$ cat src/rtl/vram_pkg.sv
// ---------------------------------------------------------------------------
// vram_pkg
// Shared constants and types for the VRAM scheduler.
//   H_VIS / V_VIS        : visible VGA resolution (640x480)
//   DEF_SCALE_SHIFT      : default log2 pixel replication
//   DEF_FB_W / DEF_FB_H  : default framebuffer size
//   DEF_DATA_W / DEF_ADDR_W : default pixel and RAM address widths
//   state_t              : scheduler FSM state (one state per issued RAM op)
//   fb_size()            : number of framebuffer pixels for a given shift
// ---------------------------------------------------------------------------
package vram_pkg;

    localparam int H_VIS           = 640;
    localparam int V_VIS           = 480;
    localparam int DEF_SCALE_SHIFT = 2;
    localparam int DEF_FB_W        = H_VIS >> DEF_SCALE_SHIFT;
    localparam int DEF_FB_H        = V_VIS >> DEF_SCALE_SHIFT;
    localparam int DEF_DATA_W      = 8;
    localparam int DEF_ADDR_W      = 15;

    typedef enum logic [1:0] {
        IDLE = 2'd0,
        RD   = 2'd1,
        WR   = 2'd2
    } state_t;

    function automatic int fb_size(input int shift);
        return (H_VIS >> shift) * (V_VIS >> shift);
    endfunction

endpackage

$ cat src/rtl/vram_addr_gen.sv
// ---------------------------------------------------------------------------
// vram_addr_gen
// Combinational address helper for the VRAM scheduler.
//   x, y        : current VGA column/row
//   wr_addr     : writer address to be range-checked
//   rd_addr     : framebuffer read address for (x, y), truncated to ADDR_W
//   wr_in_range : wr_addr lies inside the framebuffer
// ---------------------------------------------------------------------------
module vram_addr_gen
    import vram_pkg::*;
#(
    parameter int SCALE_SHIFT = DEF_SCALE_SHIFT,
    parameter int ADDR_W      = DEF_ADDR_W
) (
    input  logic [9:0]        x,
    input  logic [9:0]        y,
    input  logic [ADDR_W-1:0] wr_addr,
    output logic [ADDR_W-1:0] rd_addr,
    output logic              wr_in_range
);

    localparam int FB_SIZE = fb_size(SCALE_SHIFT);

    logic [9:0] col;
    logic [9:0] row;

    assign col = x >> SCALE_SHIFT;
    assign row = y >> SCALE_SHIFT;

    // FB_W = (512 + 128) >> SCALE_SHIFT, so row * FB_W becomes two shifts
    // and an add (holds for SCALE_SHIFT <= 7).
    assign rd_addr = ADDR_W'((32'(row) << (9 - SCALE_SHIFT))
                           + (32'(row) << (7 - SCALE_SHIFT))
                           + 32'(col));

    assign wr_in_range = (32'(wr_addr) < 32'(FB_SIZE));

endmodule

$ cat src/rtl/vram_scheduler.sv
// ---------------------------------------------------------------------------
// vram_scheduler
// Shares one single-port synchronous pixel RAM between VGA scan-out reads
// and game-logic writes. Every visible pixclk cycle issues a display read
// that is never delayed; writes use only non-pixclk cycles, at most one per
// two clocks. Display pixels appear a fixed 3 clocks after the pixclk cycle.
//
// Optional build macro: VRAM_VBLANK_WR_EN
//   defined   : writes granted only while y >= 480 (vertical blanking)
//   undefined : writes granted in any non-pixclk cycle
//
// Ports:
//   clk, rst               : clock, synchronous active-high reset
//   pixclk, x, y, valid    : VGA timing strobe and counters
//   wr_req/addr/data       : writer request (level, held until wr_ack)
//   wr_ack                 : one-cycle pulse, write committed this cycle
//   wr_err                 : sticky out-of-range write flag
//   ram_en/we/addr/wdata   : RAM command, registered
//   ram_rdata              : RAM read data, one cycle after a read
//   pix_data, pix_valid    : display pixel, 3 clocks after pixclk
// ---------------------------------------------------------------------------
module vram_scheduler
    import vram_pkg::*;
#(
    parameter int SCALE_SHIFT = DEF_SCALE_SHIFT,
    parameter int DATA_W      = DEF_DATA_W,
    parameter int ADDR_W      = DEF_ADDR_W
) (
    input  logic              clk,
    input  logic              rst,
    input  logic              pixclk,
    input  logic [9:0]        x,
    input  logic [9:0]        y,
    input  logic              valid,
    input  logic              wr_req,
    input  logic [ADDR_W-1:0] wr_addr,
    input  logic [DATA_W-1:0] wr_data,
    output logic              wr_ack,
    output logic              wr_err,
    output logic              ram_en,
    output logic              ram_we,
    output logic [ADDR_W-1:0] ram_addr,
    output logic [DATA_W-1:0] ram_wdata,
    input  logic [DATA_W-1:0] ram_rdata,
    output logic [DATA_W-1:0] pix_data,
    output logic              pix_valid
);

    logic [ADDR_W-1:0] rd_addr;
    logic              wr_in_range;
    logic              blank_ok;
    logic              rd_slot;
    logic              wr_slot;
    logic              rd_tag_p2;
    state_t            state;
    state_t            state_next;

    vram_addr_gen #(
        .SCALE_SHIFT (SCALE_SHIFT),
        .ADDR_W      (ADDR_W)
    ) u_addr_gen (
        .x           (x),
        .y           (y),
        .wr_addr     (wr_addr),
        .rd_addr     (rd_addr),
        .wr_in_range (wr_in_range)
    );

`ifdef VRAM_VBLANK_WR_EN
    assign blank_ok = (y >= 10'(V_VIS));
`else
    assign blank_ok = 1'b1;
`endif

    // pixclk cycles are reserved for the display even when not visible, so
    // the read/write slot pattern never shifts. The wr_ack term stops the
    // writer's still-asserted request from being granted twice.
    assign rd_slot = pixclk && valid;
    assign wr_slot = !pixclk && wr_req && !wr_ack && blank_ok;

    // ---- decision cycle D -> RAM command stage (D+1) ----
    always_ff @(posedge clk) begin
        if (rst) begin
            state <= IDLE;
        end else begin
            state <= state_next;
        end
    end

    always_comb begin
        state_next = IDLE;
        if (rd_slot) begin
            state_next = RD;
        end else if (wr_slot && wr_in_range) begin
            state_next = WR;
        end
    end

    assign ram_en = (state != IDLE);
    assign ram_we = (state == WR);

    // Out-of-range writes are acked but leave the state IDLE, so the RAM
    // never sees them.
    always_ff @(posedge clk) begin
        if (rst) begin
            wr_ack    <= 1'b0;
            wr_err    <= 1'b0;
            ram_addr  <= '0;
            ram_wdata <= '0;
        end else begin
            wr_ack <= wr_slot;
            if (wr_slot && !wr_in_range) begin
                wr_err <= 1'b1;
            end
            if (rd_slot) begin
                ram_addr <= rd_addr;
            end else if (wr_slot && wr_in_range) begin
                ram_addr  <= wr_addr;
                ram_wdata <= wr_data;
            end
        end
    end

    // ---- RAM data stage (D+2) -> display output stage (D+3) ----
    always_ff @(posedge clk) begin
        if (rst) begin
            rd_tag_p2 <= 1'b0;
            pix_valid <= 1'b0;
            pix_data  <= '0;
        end else begin
            rd_tag_p2 <= (state == RD);
            pix_valid <= rd_tag_p2;
            if (rd_tag_p2) begin
                pix_data <= ram_rdata;
            end
        end
    end

endmodule

$ cat config.mk
export PLATFORM = asap7
export DESIGN_NAME = vram_scheduler
export DESIGN_NICKNAME = d
export VERILOG_FILES = /design/src/rtl/vram_pkg.sv /design/src/rtl/vram_addr_gen.sv /design/src/rtl/vram_scheduler.sv
export SDC_FILE = /design/constraint.sdc
export NUM_CORES = 1
export LEC_CHECK = 0
export ABC_AREA = 1
export BUFFER_PORTS_ARGS = -buffer_cell BUFx2_ASAP7_75t_R
export CAP_MARGIN = 20
export CORE_UTILIZATION = 28
export CORNER = BC
export CTS_CLUSTER_SIZE = 20
export DETAILED_ROUTE_END_ITERATION = 8
export PLACE_DENSITY_LB_ADDON = 0.3
export SETUP_SLACK_MARGIN = 50.0
export SYNTH_ARGS = -nofsm -noshare
export SYNTH_HDL_FRONTEND = slang
export SYNTH_SLANG_ARGS = --single-unit
$ cat constraint.sdc
# times in ps, capacitances in fF
create_clock -name clk -period 300 [get_ports clk]
set_input_delay 30 -clock clk [delete_from_list [all_inputs] [get_ports clk]]
set_output_delay 30 -clock clk [all_outputs]
set_load 1 [all_outputs]
==> results of run 1 <==
==> what timing repair did <==
item                                   in CTS  in global routing
endpoints found under the hold margin       0                  1
gates resized for setup                     0                  0
hold buffers                                0                  1
==> cells in the mapped netlist <==
cell       n
INVx1     52
DFFHQNx1  37
OA21x2    37
NAND2x1   27
AND2x2    14
OAI21x1   14
AO21x1    13
XOR2x2    11
AOI21x1   10
NOR2x1    10
AND3x1     9
OA211x2    9
BUFx2      8
AO32x1     3
OR2x2      3
BUFx8      2
FAx1       2
AND2x4     1
AOI211x1   1
BUFx3      1
BUFx6f     1
MAJx2      1
NAND3x1    1
XNOR2x1    1
XOR2x1     1
==> state kept, by name, summed over array words and instances, names as in the netlist <==
signal / count
pix_data: 8
pix_valid: 1
ram_addr: 15
ram_wdata: 8
rd_tag_p2: 1
state: 2
wr_ack: 1
wr_err: 1
==> report_power, final <==
part           internal (mW)  total, mW  switching (mW)
clock network         0.0659      0.134          0.0683
registers              0.201      0.206         0.00523
logic                 0.0737      0.142          0.0685
==> routing by layer <==
metal / routed length, um / up-vias / share of wire [%] / GRT usage (%)
M4: 68 / 50 / 9.8 / 2.31
M7: 0 / - / 0 / 0
M2: 281 / 1221 / 40 / 11.9
M6: 0 / 0 / 0 / 0
M5: 42 / 0 / 6.0 / 1.88
M3: 304 / 126 / 44 / 9.92
M1: - / 1016 / - / -
==> through the flow <==
| step | util (%) | setup WS (ps) | std cells |
|---|---|---|---|
| after detailed placement | 35.3 | 18.8 | 423 |
| after CTS | 36.1 | 65.9 | 431 |
| after global placement | 35.3 | 20.8 | 423 |
| after floorplan | - | 53.9 | 269 |
| final | 36.1 | 67.1 | 432 |
| after global routing | 36.1 | 56.6 | 432 |
==> cells by family after synthesis <==
family	count (synthesis)	share of synthesized area, %
AO/OA/AOI/OAI	87	29.0
XOR/XNOR	13	6.61
adder cells (fa/ha/maj)	3	1.69
buffers and inverters	64	10.8
flip-flops	37	33.7
AND/OR/NAND/NOR	65	18.2
==> path summary, 6_finish.rpt <==
kind / start / end / slack (ps) / depth (start not counted)
max: y[4] / ram_addr[13] / 67 / 12
min: wr_data[5] / ram_wdata[5] / 0.7 / 2
max reg2reg: wr_ack / ram_addr[14] / 94 / 6
min reg2reg: ram_addr[6] / ram_addr[6] / 40 / 1
==> cell type report <==
type	instances	area (sq um)	share of cell area, %
multi-input cells	168	17.8	43.9
well taps	78	2.27	5.62
inverters	52	2.27	5.62
clock inverters	2	0.146	0.360
flip-flops and latches	37	10.8	26.6
repair buffers	89	6.50	16.1
clock buffers	6	0.744	1.84
==> critical path, cell delays in order <==
cell,delay (ps)
BUFx2,16
INVx1,12
FAx1,63
NAND2x1,24
INVx1,12
FAx1,24
AOI21x1,17
OAI21x1,15
OAI21x1,9
XOR2x2,25
OAI21x1,8
AOI21x1,10
==> results.sh, run 1 <==
export IMPL_syn2layout_area_growth_pct=26.6
export IMPL_finalClockSkew_ps=2.22
export IMPL_clkLatencyLatePin_ps=41
export IMPL_ys_warn_count=1
export IMPL_drv_slew=0
export IMPL_yosysSeqAreaShare_pct=33.7
export IMPL_drive_gt1_share_pct=48.9
export IMPL_fillers=606
export IMPL_syn_inst=269
export IMPL_placed_cell_area_sq_um=39.5
export IMPL_maxCapViolCount=0
export IMPL_clk_pin_slew_ps=19
export IMPL_cts_tree="done"
export IMPL_cts_inserted_buffers=5
export IMPL_cp_max_fo=5
export IMPL_status="finished, final reports clean"
export IMPL_grt_pass1_vias=2354
export IMPL_power_density_nw_per_um2=11900
export IMPL_crit_path_start_kind="input pin"
export IMPL_critical_path_class="input pin to register"
export IMPL_rsz0062_at_grt="false"
export IMPL_start_util_pct=28.6
export IMPL_grt_usage_pct=5.29
export IMPL_grt_pass1_wl_mm=1.10
export IMPL_antennaDiodeCount=0
export IMPL_required_ps=332
export IMPL_numClockSinks=37
export IMPL_total_power_mw=0.482
export IMPL_hpwl_um=568
export IMPL_cts_setup_buffers=0
export IMPL_grt_max_degree=22
export IMPL_drc=0
export IMPL_layout_common_cells="88 x BUFx2, 52 x INVx1, 37 x OA21x2, 37 x DFFHQNx1, 27 x NAND2x1"
export IMPL_period_needed_ps=233
export IMPL_wl_um=697
export IMPL_crit_arrival_ps=265
export IMPL_timing_hold_ws_ps=0.668
export IMPL_tightest_slew_ps=106
export IMPL_synth_nets=327
export IMPL_synth_area_per_cell_sq_um=0.119
export IMPL_setup_tns_final_ps=0
export IMPL_end_kind="register"
export IMPL_yosysUniqueCellTypes=25
export IMPL_finalNetCount=411
export IMPL_wl_per_cell_um=1.61
export IMPL_grt_overflow_total=0
export IMPL_ioPinCount=92
export IMPL_drt_iter0_markers=27
export IMPL_vias_per_cell=5.59
export IMPL_h_tree_depth=2
export IMPL_worst_hold_path_type="input pin to register"
export IMPL_stdcell_area_sq_um=40.5
export IMPL_io_buffers=87
export IMPL_gp_congestion=0.517
export IMPL_fin_crit_sh_pct=77.6
export IMPL_ir_worst_vdd_uv=3480
export IMPL_finalSetupViolCount=0
export IMPL_routed_via_count=2413
export IMPL_die_w_um=12.7
export IMPL_synth_seq_cells=37
export IMPL_ys_top_cells_by_area="DFFHQNx1 34%, OA21x2 12%, NAND2x1 7.4%"
export IMPL_power_leakage_nw=25.1
export IMPL_synth_largest_area_cell="DFFHQNx1"
export IMPL_synth_area_sq_um=32.0
export IMPL_synth_top_area_share_pct=33.7
export IMPL_core_sq_um=112
export IMPL_layout_commonest_cell="BUFx2"
export IMPL_cts_root_buffer="BUFx4"
export IMPL_relSlewSlack_pct=66.8
export IMPL_die_h_um=12.7
export IMPL_dieArea_sq_um=161
export IMPL_max_freq_mhz=4290
export IMPL_ant_nets=0
export IMPL_firstDrtPassIters=3
export IMPL_hold_violations=0
export IMPL_clockBufferDepth=2
export IMPL_rows=39
No activity file was read; power rests on OpenSTA's default activity.
==> run 2: changes to the inputs <==
--- a/config.mk
+++ b/config.mk
@@ -5,7 +5,7 @@
 export SDC_FILE = /design/constraint.sdc
 export NUM_CORES = 1
 export LEC_CHECK = 0
-export ABC_AREA = 1
+export ABC_AREA = 0
 export BUFFER_PORTS_ARGS = -buffer_cell BUFx2_ASAP7_75t_R
 export CAP_MARGIN = 20
 export CORE_UTILIZATION = 28
==> constraint.sdc (replaced) <==
# times in ps, capacitances in fF
create_clock -name clk -period 240 [get_ports clk]
set_input_delay 24 -clock clk [delete_from_list [all_inputs] [get_ports clk]]
set_output_delay 24 -clock clk [all_outputs]
set_load 1 [all_outputs]
==> results.sh, run 2 <==
export IMPL_status="finished, final reports clean"
export IMPL_layout_commonest_cell="BUFx2"
export IMPL_cp_slowest_cell="FAx1"
export IMPL_max_freq_mhz=4990
export IMPL_crit_path_start_kind="input pin"
export IMPL_period_needed_ps=200
export IMPL_routed_via_count=2702
export IMPL_drt_iter0_markers=113
export IMPL_cts_inserted_buffers=5
export IMPL_antennaDiodeCount=0
export IMPL_ys_warn_count=1
export IMPL_layout_common_cells="90 x BUFx2, 42 x INVx1, 37 x DFFHQNx1"
export IMPL_finalNetCount=434
export IMPL_vias_per_cell=5.91
export IMPL_power_frac_seq_pct=40.3
export IMPL_path_cells="BUFx12f -> INVx4 -> FAx1 -> OA211x2 -> FAx1 -> INVx1 -> OA22x2 -> OR3x1 -> XOR2x2 -> OA211x2"
export IMPL_crit_arrival_ps=235
export IMPL_crit_path_max_incr_delay_ps=36
export IMPL_ir_worst_vdd_uv=5540
export IMPL_drc=0
export IMPL_dieArea_sq_um=170
export IMPL_drv_slew=0
export IMPL_core_sq_um=119
export IMPL_clkPwrFrac_pct=27.9
export IMPL_cts_root_buffer="BUFx4"
export IMPL_wl_um=781
export IMPL_synth_largest_area_cell="DFFHQNx1"
export IMPL_power_leakage_nw=29.8
export IMPL_syn_inst=276
export IMPL_synth_nets=334
export IMPL_cp_max_fo=3
export IMPL_total_power_mw=0.635
export IMPL_ant_nets=0
export IMPL_worst_hold_path_type="input pin to register"
export IMPL_hpwl_um=620
export IMPL_synth_seq_cells=37
export IMPL_clockBufferDepth=2
export IMPL_die_w_um=13.0
export IMPL_post_route_util_pct=37.8
export IMPL_h_tree_depth=2
export IMPL_start_util_pct=28.7
export IMPL_timing_hold_ws_ps=3.26
export IMPL_io_buffers=87
export IMPL_maxCapViolCount=0
export IMPL_end_kind="register"
export IMPL_required_ps=274
export IMPL_finalClockSkew_ps=1.66
export IMPL_drive_gt1_share_pct=60.5
export IMPL_relSlewSlack_pct=74.0
export IMPL_die_h_um=13.0
export IMPL_hold_violations=0
export IMPL_rows=40
export IMPL_yosysSeqAreaShare_pct=31.6
export IMPL_clkLatencyLatePin_ps=41
export IMPL_grt_pass1_vias=2615
export IMPL_synth_most_common_cell="INVx1"
export IMPL_gp_congestion=0.536
export IMPL_rsz0062_at_grt="true"
export IMPL_numClockSinks=37
export IMPL_ys_flop_type="DFFHQNx1"
export IMPL_syn2layout_area_growth_pct=31.6
export IMPL_sw_frac_of_total_pct=26.5
export IMPL_firstDrtPassIters=4
export IMPL_clk_pin_slew_ps=17
export IMPL_netlist_top_cells_count="45 x INVx1, 37 x DFFHQNx1, 29 x OA211x2, 23 x AND2x2, 19 x OR2x2"
export IMPL_ys_top_cells_by_area="DFFHQNx1 32%, OA211x2 9.9%, AND2x2 5.9%"
export IMPL_wl_per_cell_um=1.71
export IMPL_synth_area_per_cell_sq_um=0.124
export IMPL_synth_area_sq_um=34.1
export IMPL_intPower_mw=0.467
export IMPL_grt_pass1_wl_mm=1.21
export IMPL_critical_path_class="input pin to register"
export IMPL_power_switching_mw=0.168
export IMPL_finalSetupViolCount=0
export IMPL_final_cells=457
export IMPL_fin_crit_sh_pct=83.5
export IMPL_tightest_slew_ps=83.2
export IMPL_reg_top3="ram_addr x15, pix_data x8, ram_wdata x8"
export IMPL_async_flop_share_pct=0
export IMPL_combPwrFrac_pct=31.8
export IMPL_grt_max_degree=20
export IMPL_grt_usage_pct=5.59
export IMPL_power_density_nw_per_um2=14100
export IMPL_cts_tree="done"
export IMPL_ioPinCount=92
export IMPL_yosysUniqueCellTypes=38
export IMPL_grt_overflow_total=0
export IMPL_top_register="ram_addr"
export IMPL_dp_cells=438
export IMPL_largest_reg_flops=15
export IMPL_synth_top_area_share_pct=31.6
run 2: area by class of cell:
| type | count | area (sq um) |
|---|---|---|
| sequential | 37 | 10.8 |
| tap | 80 | 2.33 |
| fill | 580 | 74.0 |
| clock buffer | 8 | 0.977 |
| inverter | 46 | 2.14 |
| timing repair buffer | 112 | 8.89 |
| multi-input combinational | 174 | 19.8 |
run 2: path summary, 6_finish.rpt:
| path | to | cells after the start | from | slack, ps |
|---|---|---|---|---|
| setup / recovery | ram_addr[11] | 10 | y[2] | 40 |
| hold / removal | pix_valid | 3 | rst | 3 |
| setup reg to reg | ram_wdata[3] | 6 | wr_ack | 56 |
| hold reg to reg | rd_tag_p2 | 1 | state[1] | 43 |
run 2: logic make-up after synthesis:
family	count (synthesis)	share of synthesized area [%]
flops	37	31.6
buf+inv	65	10.4
fa+ha+maj	5	2.35
xor+xnor	19	9.05
simple gates	80	21.4
compound gates	70	25.2
run 2: routing by layer:
layer	wire (um)	track usage [%]	vias to the layer above
M7	0	0	-
M6	0	0	0
M5	47	2.43	0
M4	80	2.00	50
M3	346	10.5	153
M2	306	12.5	1374
M1	-	-	1125
run 2: worst max-delay path, delay by kind of cell:
kind | cells | cell delay (ps)
buf+inv | 3 | 30
xor+xnor | 1 | 24
compound gates | 3 | 77
fa+ha+maj | 2 | 57
simple gates | 1 | 22
run 2: repair_timing:
item | 4_1_cts | 5_1_grt
endpoints found under the hold margin | 3 | 5
setup buffers | 2 | 3
resized for setup | 12 | 2
endpoints found under the setup margin | 19 | 3
hold buffers | 1 | 5
pin swaps | 7 | 7
run 2: power groups by stage:
stage                     registers, mW  clock network (mW)  logic (mW)
after CTS                         0.256               0.181       0.199
after detailed placement          0.264                   0       0.193
after global routing              0.256               0.188       0.211
after floorplan                   0.263                   0       0.142
after global placement            0.264                   0       0.193
final                             0.256               0.177       0.202
run 2: per-stage QoR:
| step | setup slack, ps | instance area (sq um) | TNS (ps) |
|---|---|---|---|
| 6_report | 39.6 | 45.0 | 0 |
| 5_1_grt | 31.5 | 45.0 | 0 |
| 4_1_cts | 37.6 | 44.2 | 0 |
| 3_5_place_dp | -24.4 | 42.6 | -46.7 |
| 3_3_place_gp | -20.3 | 42.6 | -38.6 |
| 2_1_floorplan | -40.4 | 34.4 | -79.4 |
